<file path="config.mk">
export PLATFORM = asap7
export DESIGN_NAME = pulse_width_meter
export DESIGN_NICKNAME = d
export VERILOG_FILES = /design/src/rtl/pulse_width_meter.sv
export SDC_FILE = /design/constraint.sdc
export NUM_CORES = 1
export LEC_CHECK = 0
export ABC_AREA = 0
export BUFFER_PORTS_ARGS = -buffer_cell BUFx2_ASAP7_75t_R
export CELL_PAD_IN_SITES_DETAIL_PLACEMENT = 1
export CELL_PAD_IN_SITES_GLOBAL_PLACEMENT = 1
export CORE_ASPECT_RATIO = 0.8
export CORE_MARGIN = 1
export CORE_UTILIZATION = 30
export CORNER = TC
export CTS_BUF_LIST = BUFx2_ASAP7_75t_R
export CTS_CLUSTER_DIAMETER = 5
export DETAILED_ROUTE_END_ITERATION = 8
export GPL_TIMING_DRIVEN = 0
export PLACE_DENSITY_LB_ADDON = 0.2
export RECOVER_POWER = 100
export SYNTH_ARGS = -nofsm -noshare
export SYNTH_HDL_FRONTEND = slang
export SYNTH_SLANG_ARGS = --single-unit
</file>
<file path="constraint.sdc">
# times in ps, capacitances in fF
create_clock -name clk -period 460 [get_ports clk]
set_input_delay 46 -clock clk [delete_from_list [all_inputs] [get_ports clk]]
set_output_delay 46 -clock clk [all_outputs]
set_load 10 [all_outputs]
</file>
<file path="src/rtl/pulse_width_meter.sv">
// pulse_width_meter: measures how long a synchronised input stays high and
// reports the width in clock cycles and in nanoseconds over a valid/ready
// handshake. Short pulses are rejected as glitches, long ones saturate with
// an overflow flag, and rising edges seen while a result waits are flagged.
module pulse_width_meter #(
  parameter  int CYCLE_TIME = 10,
  parameter  int MAX_PERIOD = 1_000_000,
  parameter  int MIN_PERIOD = 0,
  localparam int MAX_CYCLE  = MAX_PERIOD / CYCLE_TIME,
  localparam int MIN_CYCLE  = MIN_PERIOD / CYCLE_TIME,
  localparam int CW         = $clog2(MAX_CYCLE + 1),
  localparam int NW         = $clog2(MAX_CYCLE * CYCLE_TIME + 1)
) (
  input  logic          clk,
  input  logic          rst_n,
  input  logic          enable,
  input  logic          sig_in,
  input  logic          ready,
  output logic          valid,
  output logic [CW-1:0] width_cycles,
  output logic [NW-1:0] width_ns,
  output logic          overflow,
  output logic          missed
);

  typedef enum logic [1:0] {
    WAIT_LOW,
    WAIT_HIGH,
    MEASURE,
    REPORT
  } state_e;

  localparam logic [CW-1:0] MAX_CNT = CW'(MAX_CYCLE);
  localparam logic [NW-1:0] CT_NW   = NW'(CYCLE_TIME);
  localparam logic [NW-1:0] MAX_NS  = NW'(MAX_CYCLE * CYCLE_TIME);

  state_e          state_q, state_d;
  logic            sync1_q, sync1_d;
  logic            sync2_q, sync2_d;
  logic            prev_q, prev_d;
  logic [1:0]      fill_q, fill_d;
  logic [CW-1:0]   cnt_q, cnt_d;
  logic            valid_q, valid_d;
  logic [CW-1:0]   width_cycles_q, width_cycles_d;
  logic [NW-1:0]   width_ns_q, width_ns_d;
  logic            overflow_q, overflow_d;
  logic            missed_q, missed_d;

  logic sig_s;
  logic sig_rise;
  logic short_pulse;
  logic at_max;

  assign sig_s       = sync2_q;
  assign sig_rise    = sig_s && !prev_q;
  // Signed compare keeps the test meaningful even when MIN_CYCLE is zero.
  assign short_pulse = int'(cnt_q) < MIN_CYCLE;
  assign at_max      = (cnt_q == MAX_CNT);

  // State register and all datapath flops; reset and disable clear alike.
  always_ff @(posedge clk) begin
    // NOTE: every flop uses non-blocking assignment so all registers update
    // together from the values sampled at the same edge.
    if (!rst_n || !enable) begin
      state_q        <= WAIT_LOW;
      sync1_q        <= 1'b0;
      sync2_q        <= 1'b0;
      prev_q         <= 1'b0;
      fill_q         <= 2'b00;
      cnt_q          <= '0;
      valid_q        <= 1'b0;
      width_cycles_q <= '0;
      width_ns_q     <= '0;
      overflow_q     <= 1'b0;
      missed_q       <= 1'b0;
    end else begin
      state_q        <= state_d;
      sync1_q        <= sync1_d;
      sync2_q        <= sync2_d;
      prev_q         <= prev_d;
      fill_q         <= fill_d;
      cnt_q          <= cnt_d;
      valid_q        <= valid_d;
      width_cycles_q <= width_cycles_d;
      width_ns_q     <= width_ns_d;
      overflow_q     <= overflow_d;
      missed_q       <= missed_d;
    end
  end

  // Next-state logic of the measurement FSM.
  always_comb begin
    // NOTE: a default assignment first means no path leaves state_d
    // unassigned, so no latch is inferred.
    state_d = state_q;
    unique case (state_q)
      // fill_q marks the synchroniser as holding a real sample; the cleared
      // flops must not be mistaken for an observed low after enable rises.
      WAIT_LOW:  if (fill_q[1] && !sig_s) state_d = WAIT_HIGH;
      WAIT_HIGH: if (sig_s) state_d = MEASURE;
      MEASURE: begin
        if (sig_s) begin
          if (at_max) state_d = REPORT;
        end else if (short_pulse) begin
          state_d = WAIT_HIGH;
        end else begin
          state_d = REPORT;
        end
      end
      REPORT:    if (valid_q && ready) state_d = WAIT_LOW;
      default:   state_d = WAIT_LOW;
    endcase
  end

  // Datapath and output next values: synchroniser, counter, result latch.
  always_comb begin
    sync1_d        = sig_in;
    sync2_d        = sync1_q;
    prev_d         = sync2_q;
    fill_d         = {fill_q[0], 1'b1};
    cnt_d          = cnt_q;
    valid_d        = valid_q;
    width_cycles_d = width_cycles_q;
    width_ns_d     = width_ns_q;
    overflow_d     = overflow_q;
    missed_d       = 1'b0;
    unique case (state_q)
      WAIT_HIGH: if (sig_s) cnt_d = CW'(1);
      MEASURE: begin
        if (sig_s) begin
          if (at_max) begin
            // Saturate rather than wrap; the tail of the pulse is ignored.
            width_cycles_d = MAX_CNT;
            width_ns_d     = MAX_NS;
            overflow_d     = 1'b1;
            valid_d        = 1'b1;
          end else begin
            cnt_d = cnt_q + CW'(1);
          end
        end else if (!short_pulse) begin
          width_cycles_d = cnt_q;
          width_ns_d     = NW'(cnt_q) * CT_NW;
          overflow_d     = 1'b0;
          valid_d        = 1'b1;
        end
      end
      REPORT: begin
        // A new pulse starting while the result waits is flagged, not timed.
        if (sig_rise) missed_d = 1'b1;
        if (valid_q && ready) valid_d = 1'b0;
      end
      default: ;
    endcase
  end

  assign valid        = valid_q;
  assign width_cycles = width_cycles_q;
  assign width_ns     = width_ns_q;
  assign overflow     = overflow_q;
  assign missed       = missed_q;

endmodule

</file>
# == After elaboration in Yosys (flattened, before gate mapping) ==
# Cells that the tools add are included.
# word_totals
elab_cells,63
inputBits,5
reg_bits,64
out_inout_bits,40
# classes
n_addsub,1
n_eq_ne,11
n_bitwise,1
n_reduce_logical,16
muxes,21
n_mul,1
# op_table
op,count
$mux W17,5
$mux W20,2
$pmux W17 S2,1
$mul A17 B3 Y19 const B,1
$add A17 B1 Y17 const B,1
$eq A17 B17 Y1 const B,1
$mux W2,5
$ne A2 B2 Y1 const B,5
$pmux W2 S4,1
$reduce_and A4 Y1,2
$mux W1,6
$eq A2 B2 Y1 const B,2
$logic_not A1 Y1,4
$reduce_bool A2 Y1,2
$logic_and A1 B1 Y1,3
$ne A3 B3 Y1 const B,1
$reduce_and A3 Y1,1
$eq A2 B1 Y1 const B,1
$logic_not A2 Y1,1
$ne A2 B1 Y1 const B,1
$pmux W1 S2,1
$reduce_and A2 Y1,1
$reduce_or A2 Y1,1
$logic_or A1 B1 Y1,1
$not A1 Y1,1

# == Longest topological paths before layout ==
# Gate-level depths: netlist of run 1.
# logic_depth
word_depth,4
ltp_mapped,12

# == Worst setup path before layout of run 1 ==
# No wires, ideal clock.
# synth_path
path_kind,register to register
start,register cnt_q[10]
end,register width_ns_q[18] (netlist: width_ns[18])
setup_slack_ps,13.5
setup_ps,5.7
path_stages_with_launch,13
period_less_slack_ps,446.5
t_arrival_ps,440.8
cell_sequence,DFFHQNx1 > BUFx2 > INVx1 > FAx1 > INVx1 > AO32x1 > AO21x1 > OR3x1 > OA21x2 > NAND2x1 > OA222x2 > XNOR2x2 > OA21x2
# synth_between
elab_chain_cells,3
elab_cells_between_ends,5
# synth_lines
element,line_no,text
"start, declared",42,"logic [CW-1:0] cnt_q, cnt_d;"
"start signal, assigned",82,cnt_q <= cnt_d;
branches (longest 3 deep; another with $mul A17 B3 Y19),-,
"end signal, assigned",85,width_ns_q <= width_ns_d;
"end, declared",45,"logic [NW-1:0] width_ns_q, width_ns_d;"
# Parallel ways; which one is timed is not known.
# A chain may end at the register's enable or synchronous reset.

# == Final worst setup path of run 1 ==
# layout_path
start,register cnt_q[3]
end,register width_ns_q[18] (netlist: width_ns[18])
# Same word-level chain as after synthesis.

==> results of run 1 <==
[flip-flops by register name, indices dropped and copies added, names as in the netlist]
| register | count |
|---|---|
| width_ns | 17 |
| sync1_q | 1 |
| fill_q | 2 |
| missed | 1 |
| width_cycles | 17 |
| cnt_q | 17 |
| overflow | 1 |
| valid | 1 |
| prev_d | 1 |
| state_q | 2 |
| prev_q | 1 |
[per-stage QoR]
stage / setup WS (ps) / instances
after detailed placement: -29.88 / 573
final: 15.40 / 595
after global placement: -31.60 / 573
after CTS: 8.854 / 595
after floorplan: 13.52 / 442
after global routing: 3.261 / 595
[power by group through the flow]
stage          Clock, mW  Sequential [mW]  Combinational (mW)
6_report          0.0900            0.156             0.00687
5_1_grt           0.0983            0.156             0.00731
4_1_cts           0.0927            0.156             0.00697
3_5_place_dp           0            0.163             0.00654
3_3_place_gp           0            0.163             0.00655
2_1_floorplan          0            0.163             0.00448
[critical path: stages (launching register included)]
cell	delay [ps]
DFFHQNx1	59
BUFx6f	25
NOR2x1	19
INVx2	14
FAx1	56
AND3x1	27
OR3x1	37
OA211x2	40
OR4x1	41
NAND2x1	24
OA222x2	38
XNOR2x2	36
OA21x2	24
[repair_timing]
item	4_1_cts	5_1_grt
hold buffers	3	0
pin swaps	3	3
hold endpoints to repair	2	0
setup endpoints to repair	4	2
setup buffers	3	0
gates resized for setup	0	1
[area by class of cell]
type / count / area share, %
timing repair buffer: 49 / 5.794
buffer: 35 / 4.692
tap: 88 / 4.129
clock buffer: 10 / 1.173
clock inverter: 6 / 0.7506
inverter: 73 / 5.161
multi-input combinational: 272 / 49.61
sequential: 61 / 28.62
tie: 1 / 0.07037
[final timing paths]
check | cells past startpoint | from | end
max | 12 | cnt_q[3]$_SDFFE_PP0P_ | width_ns[18]$_SDFFE_PP0P_
min | 3 | rst_n | sync1_q$_SDFF_PP0_
max reg2reg | 12 | cnt_q[3]$_SDFFE_PP0P_ | width_ns[18]$_SDFFE_PP0P_
min reg2reg | 1 | sync1_q$_SDFF_PP0_ | prev_d$_SDFF_PP0_
[cell families after synthesis]
kind of cell / Yosys count / share of synthesized area, %
simple gates: 139 / 22.96
buf+inv: 108 / 11.29
other cells: 1 / 0.07972
fa+ha+maj: 8 / 2.711
compound gates: 82 / 17.91
flops: 61 / 32.42
xor+xnor: 43 / 12.62
[Yosys cell counts]
master,n
AND2x2,32
AND2x4,1
AND3x1,26
AND4x1,4
AND5x1,2
AO21x1,17
AO221x1,9
AO22x1,1
AO31x2,1
AO32x1,20
AOI21x1,4
AOI221x1,2
AOI22x1,1
BUFx2,26
BUFx3,3
BUFx4f,1
BUFx6f,5
DFFHQNx1,61
FAx1,6
INVx1,73
MAJx2,2
NAND2x1,11
NOR2x1,23
NOR2x2,1
OA211x2,5
OA21x2,10
OA222x2,2
OA22x2,2
OA31x2,1
OAI21x1,6
OAI22x1,1
OR2x2,10
OR3x1,19
OR4x1,6
OR5x1,4
TIELOx1,1
XNOR2x1,2
XNOR2x2,30
XOR2x2,11
[routing by layer]
| layer | GRT usage, % | up-vias | routed length [um] |
|---|---|---|---|
| M2 | 16.11 | 2237 | 599 |
| M3 | 11.98 | 147 | 571 |
| M4 | 2.158 | 39 | 74 |
| M1 | - | 1570 | - |
| M7 | 0 | - | 0 |
| M5 | 1.970 | 0 | 32 |
| M6 | 0 | 0 | 0 |
==> impl_metrics.csv, run 1 <==
group,metric,value,unit
final_layout,final_common_cell,"BUFx2",
grt,grt_pass1_wl,1.973,mm
grt,grt_overflow,0,
clock_tree,clk_latency,67,ps
critical_path,crit_required,526,ps
timing,skew,6.793,ps
power_and_ir_drop,p_per_area,4069,nW/um2
logic_synthesis,synth_top_cell_by_area,"DFFHQNx1",
timing,timing.fmax,2.249,GHz
logic_synthesis,yosysSeqAreaShare,32.42,%
logic_synthesis,yosysTopAreaCellShare,32.42,%
final_layout,design_area,62.15,um2
detailed_routing,via_per_inst,6.711,
power_and_ir_drop,p_sw_share,26.85,%
critical_path,reg2reg_slack,15,ps
clock_tree,root_buffer,"BUFx2",
final_layout,area_growth,13.29,%
logic_synthesis,synthesis.area,54.87,um2
timing,final_hold_viol_count,0,
detailed_routing,via_count,3993,
final_layout,multi_input_area,30.84,um2
timing,setup_viol,0,
power_and_ir_drop,power.internal,0.1850,mW
floorplan,start_util,30.65,%
detailed_routing,routed_wl,1.277,mm
logic_synthesis,ys_ff_latch,61,
logic_synthesis,synth_nets,453,
final_layout,nFillCells,1103,
final_layout,fin_util,34.73,%
detailed_routing,drt_pass1_iterations,4,
timing,fin_hold_ws,7.680,ps
power_and_ir_drop,power.total,0.2529,mW
placed_design,dp_hpwl,987.7,um
logic_synthesis,ys_top_cells_by_area,"DFFHQNx1 32%, XNOR2x2 8.8%, INVx1 5.8%, AND2x2 5.1%, AO32x1 4.3%",
placed_design,portBuffers,43,
hold_path,hold_class,"primary input to flop",
power_and_ir_drop,peakVddDrop,0.001267,V
grt,grt_pass1_vias,3829,
grt,grt_use_total,6.606,%
detailed_routing,drt_iter0_markers,87,
floorplan,fp-row-count,44,
logic_synthesis,synth-warning-count,1,
power_and_ir_drop,p_leak,65.79,nW
timing,slew_headroom,55.85,%
logic_synthesis,yosysUniqueCellTypes,39,
power_and_ir_drop,pwr-share-comb,2.7,%
final_layout,antennaDiodeCount,0,
critical_path,worst-setup-path-type,"flop to flop",
floorplan,core_region_area,179.0,um2
floorplan,ioPinCount,45,
placed_design,gp_congestion,0.5504,
floorplan,die_y,14.10,um
grt,grt_max_degree,12,
timing,rsz0062_at_grt,"no",
logic_synthesis,syn_inst,442,
final_layout,register_area,17.79,um2
clock_tree,clk_pin_slew_worst_paths,35,ps
power_and_ir_drop,p_sw,0.06790,mW
critical_path,crit_path_end_kind,"flop",
floorplan,die_x,17.12,um
run,drv_cap,0,
detailed_routing,drc_errors,0,
clock_tree,clock_sinks,61,
logic_synthesis,syn_area_per_cell,0.1241,um2
detailed_routing,antenna_left,0,
final_layout,drive_gt1_share,41.22,%
detailed_routing,wl_per_cell,2.146,um
floorplan,fp.dieArea,241.3,um2
timing,worst_pin_slew,141.3,ps
timing,slew_violations,0,
final_layout,fin_nets,513,
placed_design,place_area,60.57,um2
clock_tree,cts-htree-levels,3,
clock_tree,cts_tree,"done",
critical_path,cp_data_arrival_time,511,ps
timing,layout_worst_path_cycle_share,96.65,%
clock_tree,clockBufferDepth,2,
timing,tns,0,ps
clock_tree,numCtsBuffers,9,
final_layout,final_cell_mix,"85 x BUFx2, 72 x INVx1, 61 x DFFHQNx1",
power_and_ir_drop,clkPwrFrac,35.6,%
critical_path,cp_max_fo,10,
power_and_ir_drop,power_frac_seq,61.7,%
outcome,outcome,"complete, no violations",
timing,period_needed,444.6,ps
critical_path,cp-start-kind,"flop",
Power figures use the tool's default switching activity.
==> run 2: changes to the inputs <==
PLACE_DENSITY = 0.7   (was unset)
PLACE_DENSITY_LB_ADDON = unset   (was 0.2)
==> run 2 against run 1 <==
Clock power fell by 8.0%. Power decreased by 2.9%. Critical path depth is 2 lower. Non-clock buffer count is the same. Fmax is 0.95% higher. Largest cell class unchanged.
==> impl_metrics.csv, run 2 (synthesized netlist as in run 1, its figures left out) <==
group,metric,value,unit
outcome,outcome,"complete, no violations",
timing,rsz0062_at_grt,"no",
detailed_routing,via_per_inst,6.586,
power_and_ir_drop,p_per_area,3958,nW/um2
hold_path,hold_class,"primary input to flop",
timing,slew_violations,0,
placed_design,dp.cells,573,
power_and_ir_drop,power.total,0.2457,mW
timing,tns,0,ps
timing,layout_worst_path_cycle_share,95.74,%
detailed_routing,drt_iter0_markers,89,
grt,m2_usage,15.05,%
detailed_routing,antenna_left,0,
critical_path,r2r_cells,10,
timing,period_needed,440.4,ps
critical_path,reg2reg_slack,20,ps
critical_path,cp_data_arrival_time,496,ps
floorplan,core_region_area,179.0,um2
placed_design,dp_hpwl,936.2,um
timing,fin_hold_ws,9.698,ps
detailed_routing,drc_errors,0,
clock_tree,clk_latency,67,ps
floorplan,fp.dieArea,241.3,um2
clock_tree,cts_tree,"done",
timing,slew_headroom,57.21,%
grt,grt-busiest-layer,"M2",
power_and_ir_drop,peakVddDrop,0.001155,V
final_layout,fin_nets,513,
grt,grt_use_total,6.163,%
floorplan,die_x,17.12,um
critical_path,cp-start-kind,"flop",
grt,grt_overflow,0,
detailed_routing,via_count,3912,
final_layout,area_growth,13.15,%
placed_design,gp_congestion,0.5482,
timing,setup_slack,19.61,ps
critical_path,cp_max_fo,9,
grt,use_m4,1.982,%
timing,timing.fmax,2.271,GHz
clock_tree,clock_sinks,61,
hold_path,worstHoldStart,"rst_n",
power_and_ir_drop,p_leak,65.88,nW
floorplan,die_y,14.10,um
floorplan,ioPinCount,45,
hold_path,min_path_cells,3,
timing,worst_pin_slew,136.9,ps
final_layout,drive_gt1_share,41.11,%
final_layout,final_cell_mix,"83 x BUFx2, 72 x INVx1, 61 x DFFHQNx1",
floorplan,start_util,30.65,%
grt,use_m3,11.43,%
detailed_routing,drt_pass1_iterations,4,
final_layout,register_area,17.79,um2
detailed_routing,routed_wl,1.185,mm
clock_tree,cts-htree-levels,3,
clock_tree,numCtsBuffers,9,
timing,final_hold_viol_count,0,
critical_path,r2r_end,"cnt_q[16]$_SDFFE_PP0P_",
final_layout,multi_input_area,30.84,um2
final_layout,layout.cells.non_filler,594,
placed_design,portBuffers,43,
critical_path,reg2reg_from,"cnt_q[6]$_SDFFE_PP0P_",
final_layout,final_common_cell,"BUFx2",
critical_path,cp-startpoint,"cnt_q[6]$_SDFFE_PP0P_",
run,drv_cap,0,
critical_path,crit_required,515,ps
placed_design,pre_cts_ws,-26.79,ps
timing,skew,6.738,ps
floorplan,fp-row-count,44,
timing,setup_viol,0,
critical_path,crit_path_end_kind,"flop",
final_layout,antennaDiodeCount,0,
clock_tree,clockBufferDepth,2,
detailed_routing,wl_per_cell,1.995,um
grt,grt_pass1_vias,3646,
final_layout,nFillCells,1053,
critical_path,worst-setup-path-type,"flop to flop",
clock_tree,clk_pin_slew_worst_paths,32,ps
critical_path,crit_end,"cnt_q[16]$_SDFFE_PP0P_",
clock_tree,root_buffer,"BUFx2",
grt,grt_pass1_wl,1.897,mm
grt,grt_max_degree,11,
-- run 2: cell count changes in the layout (fill, tap and decap cells not counted), sizes merged --
cell | previous run | this run
BUF | 94 | 93
-- run 2: report_power, final --
group	switching [mW]	internal (mW)
Sequential	0.000200	0.156
Combinational	0.00465	0.00202
Clock	0.0592	0.0236
-- run 2: what timing repair did --
item	in CTS	in global routing
hold buffers	2	1
resized for setup	0	1
hold endpoints to repair	1	1
endpoints found under the setup margin	4	2
pin swaps	3	2
setup buffers	3	0
-- run 2: final cells by class --
| cell class | count | share of cell area, % |
|---|---|---|
| clock inverters | 6 | 0.6341 |
| well taps | 88 | 4.133 |
| flip-flops and latches | 61 | 28.65 |
| plain buffers | 35 | 4.814 |
| multi-input cells | 272 | 49.67 |
| tie cells | 1 | 0.07046 |
| clock buffers | 9 | 1.057 |
| repair buffers | 49 | 5.801 |
| inverters | 73 | 5.167 |
-- run 2: critical path: stages (launching register included) --
cell      delay [ps]
DFFHQNx1          70
BUFx6f            31
AND2x2            21
AND5x1            34
AO31x2            31
OR4x1             60
OR4x1             55
OR3x1             45
OR3x1             40
XNOR2x1           16
AND2x4            22
-- run 2: metrics by stage --
step	util, %	cell area [um2]
final	34.69	62.08
after global routing	34.69	62.08
after CTS	34.65	62.02
after detailed placement	33.84	60.57
after global placement	33.84	60.57
after floorplan	-	54.86
-- run 2: worst min-delay path by stage --
stage / slack (ps) / to
floorplan: 48 / sync1_q$_SDFF_PP0_
detailed placement: 50 / fill_q[1]$_SDFF_PP0_
CTS: 2 / valid$_SDFFE_PP0P_
finish: 10 / sync1_q$_SDFF_PP0_
global placement: 49 / missed$_SDFF_PP0_
global route: 3 / sync1_q$_SDFF_PP0_
-- run 2: routing by layer --
| layer | up-vias | routed length (um) |
|---|---|---|
| M7 | - | 0 |
| M6 | 0 | 0 |
| M5 | 0 | 25 |
| M4 | 31 | 74 |
| M3 | 180 | 539 |
| M2 | 2130 | 546 |
| M1 | 1571 | - |
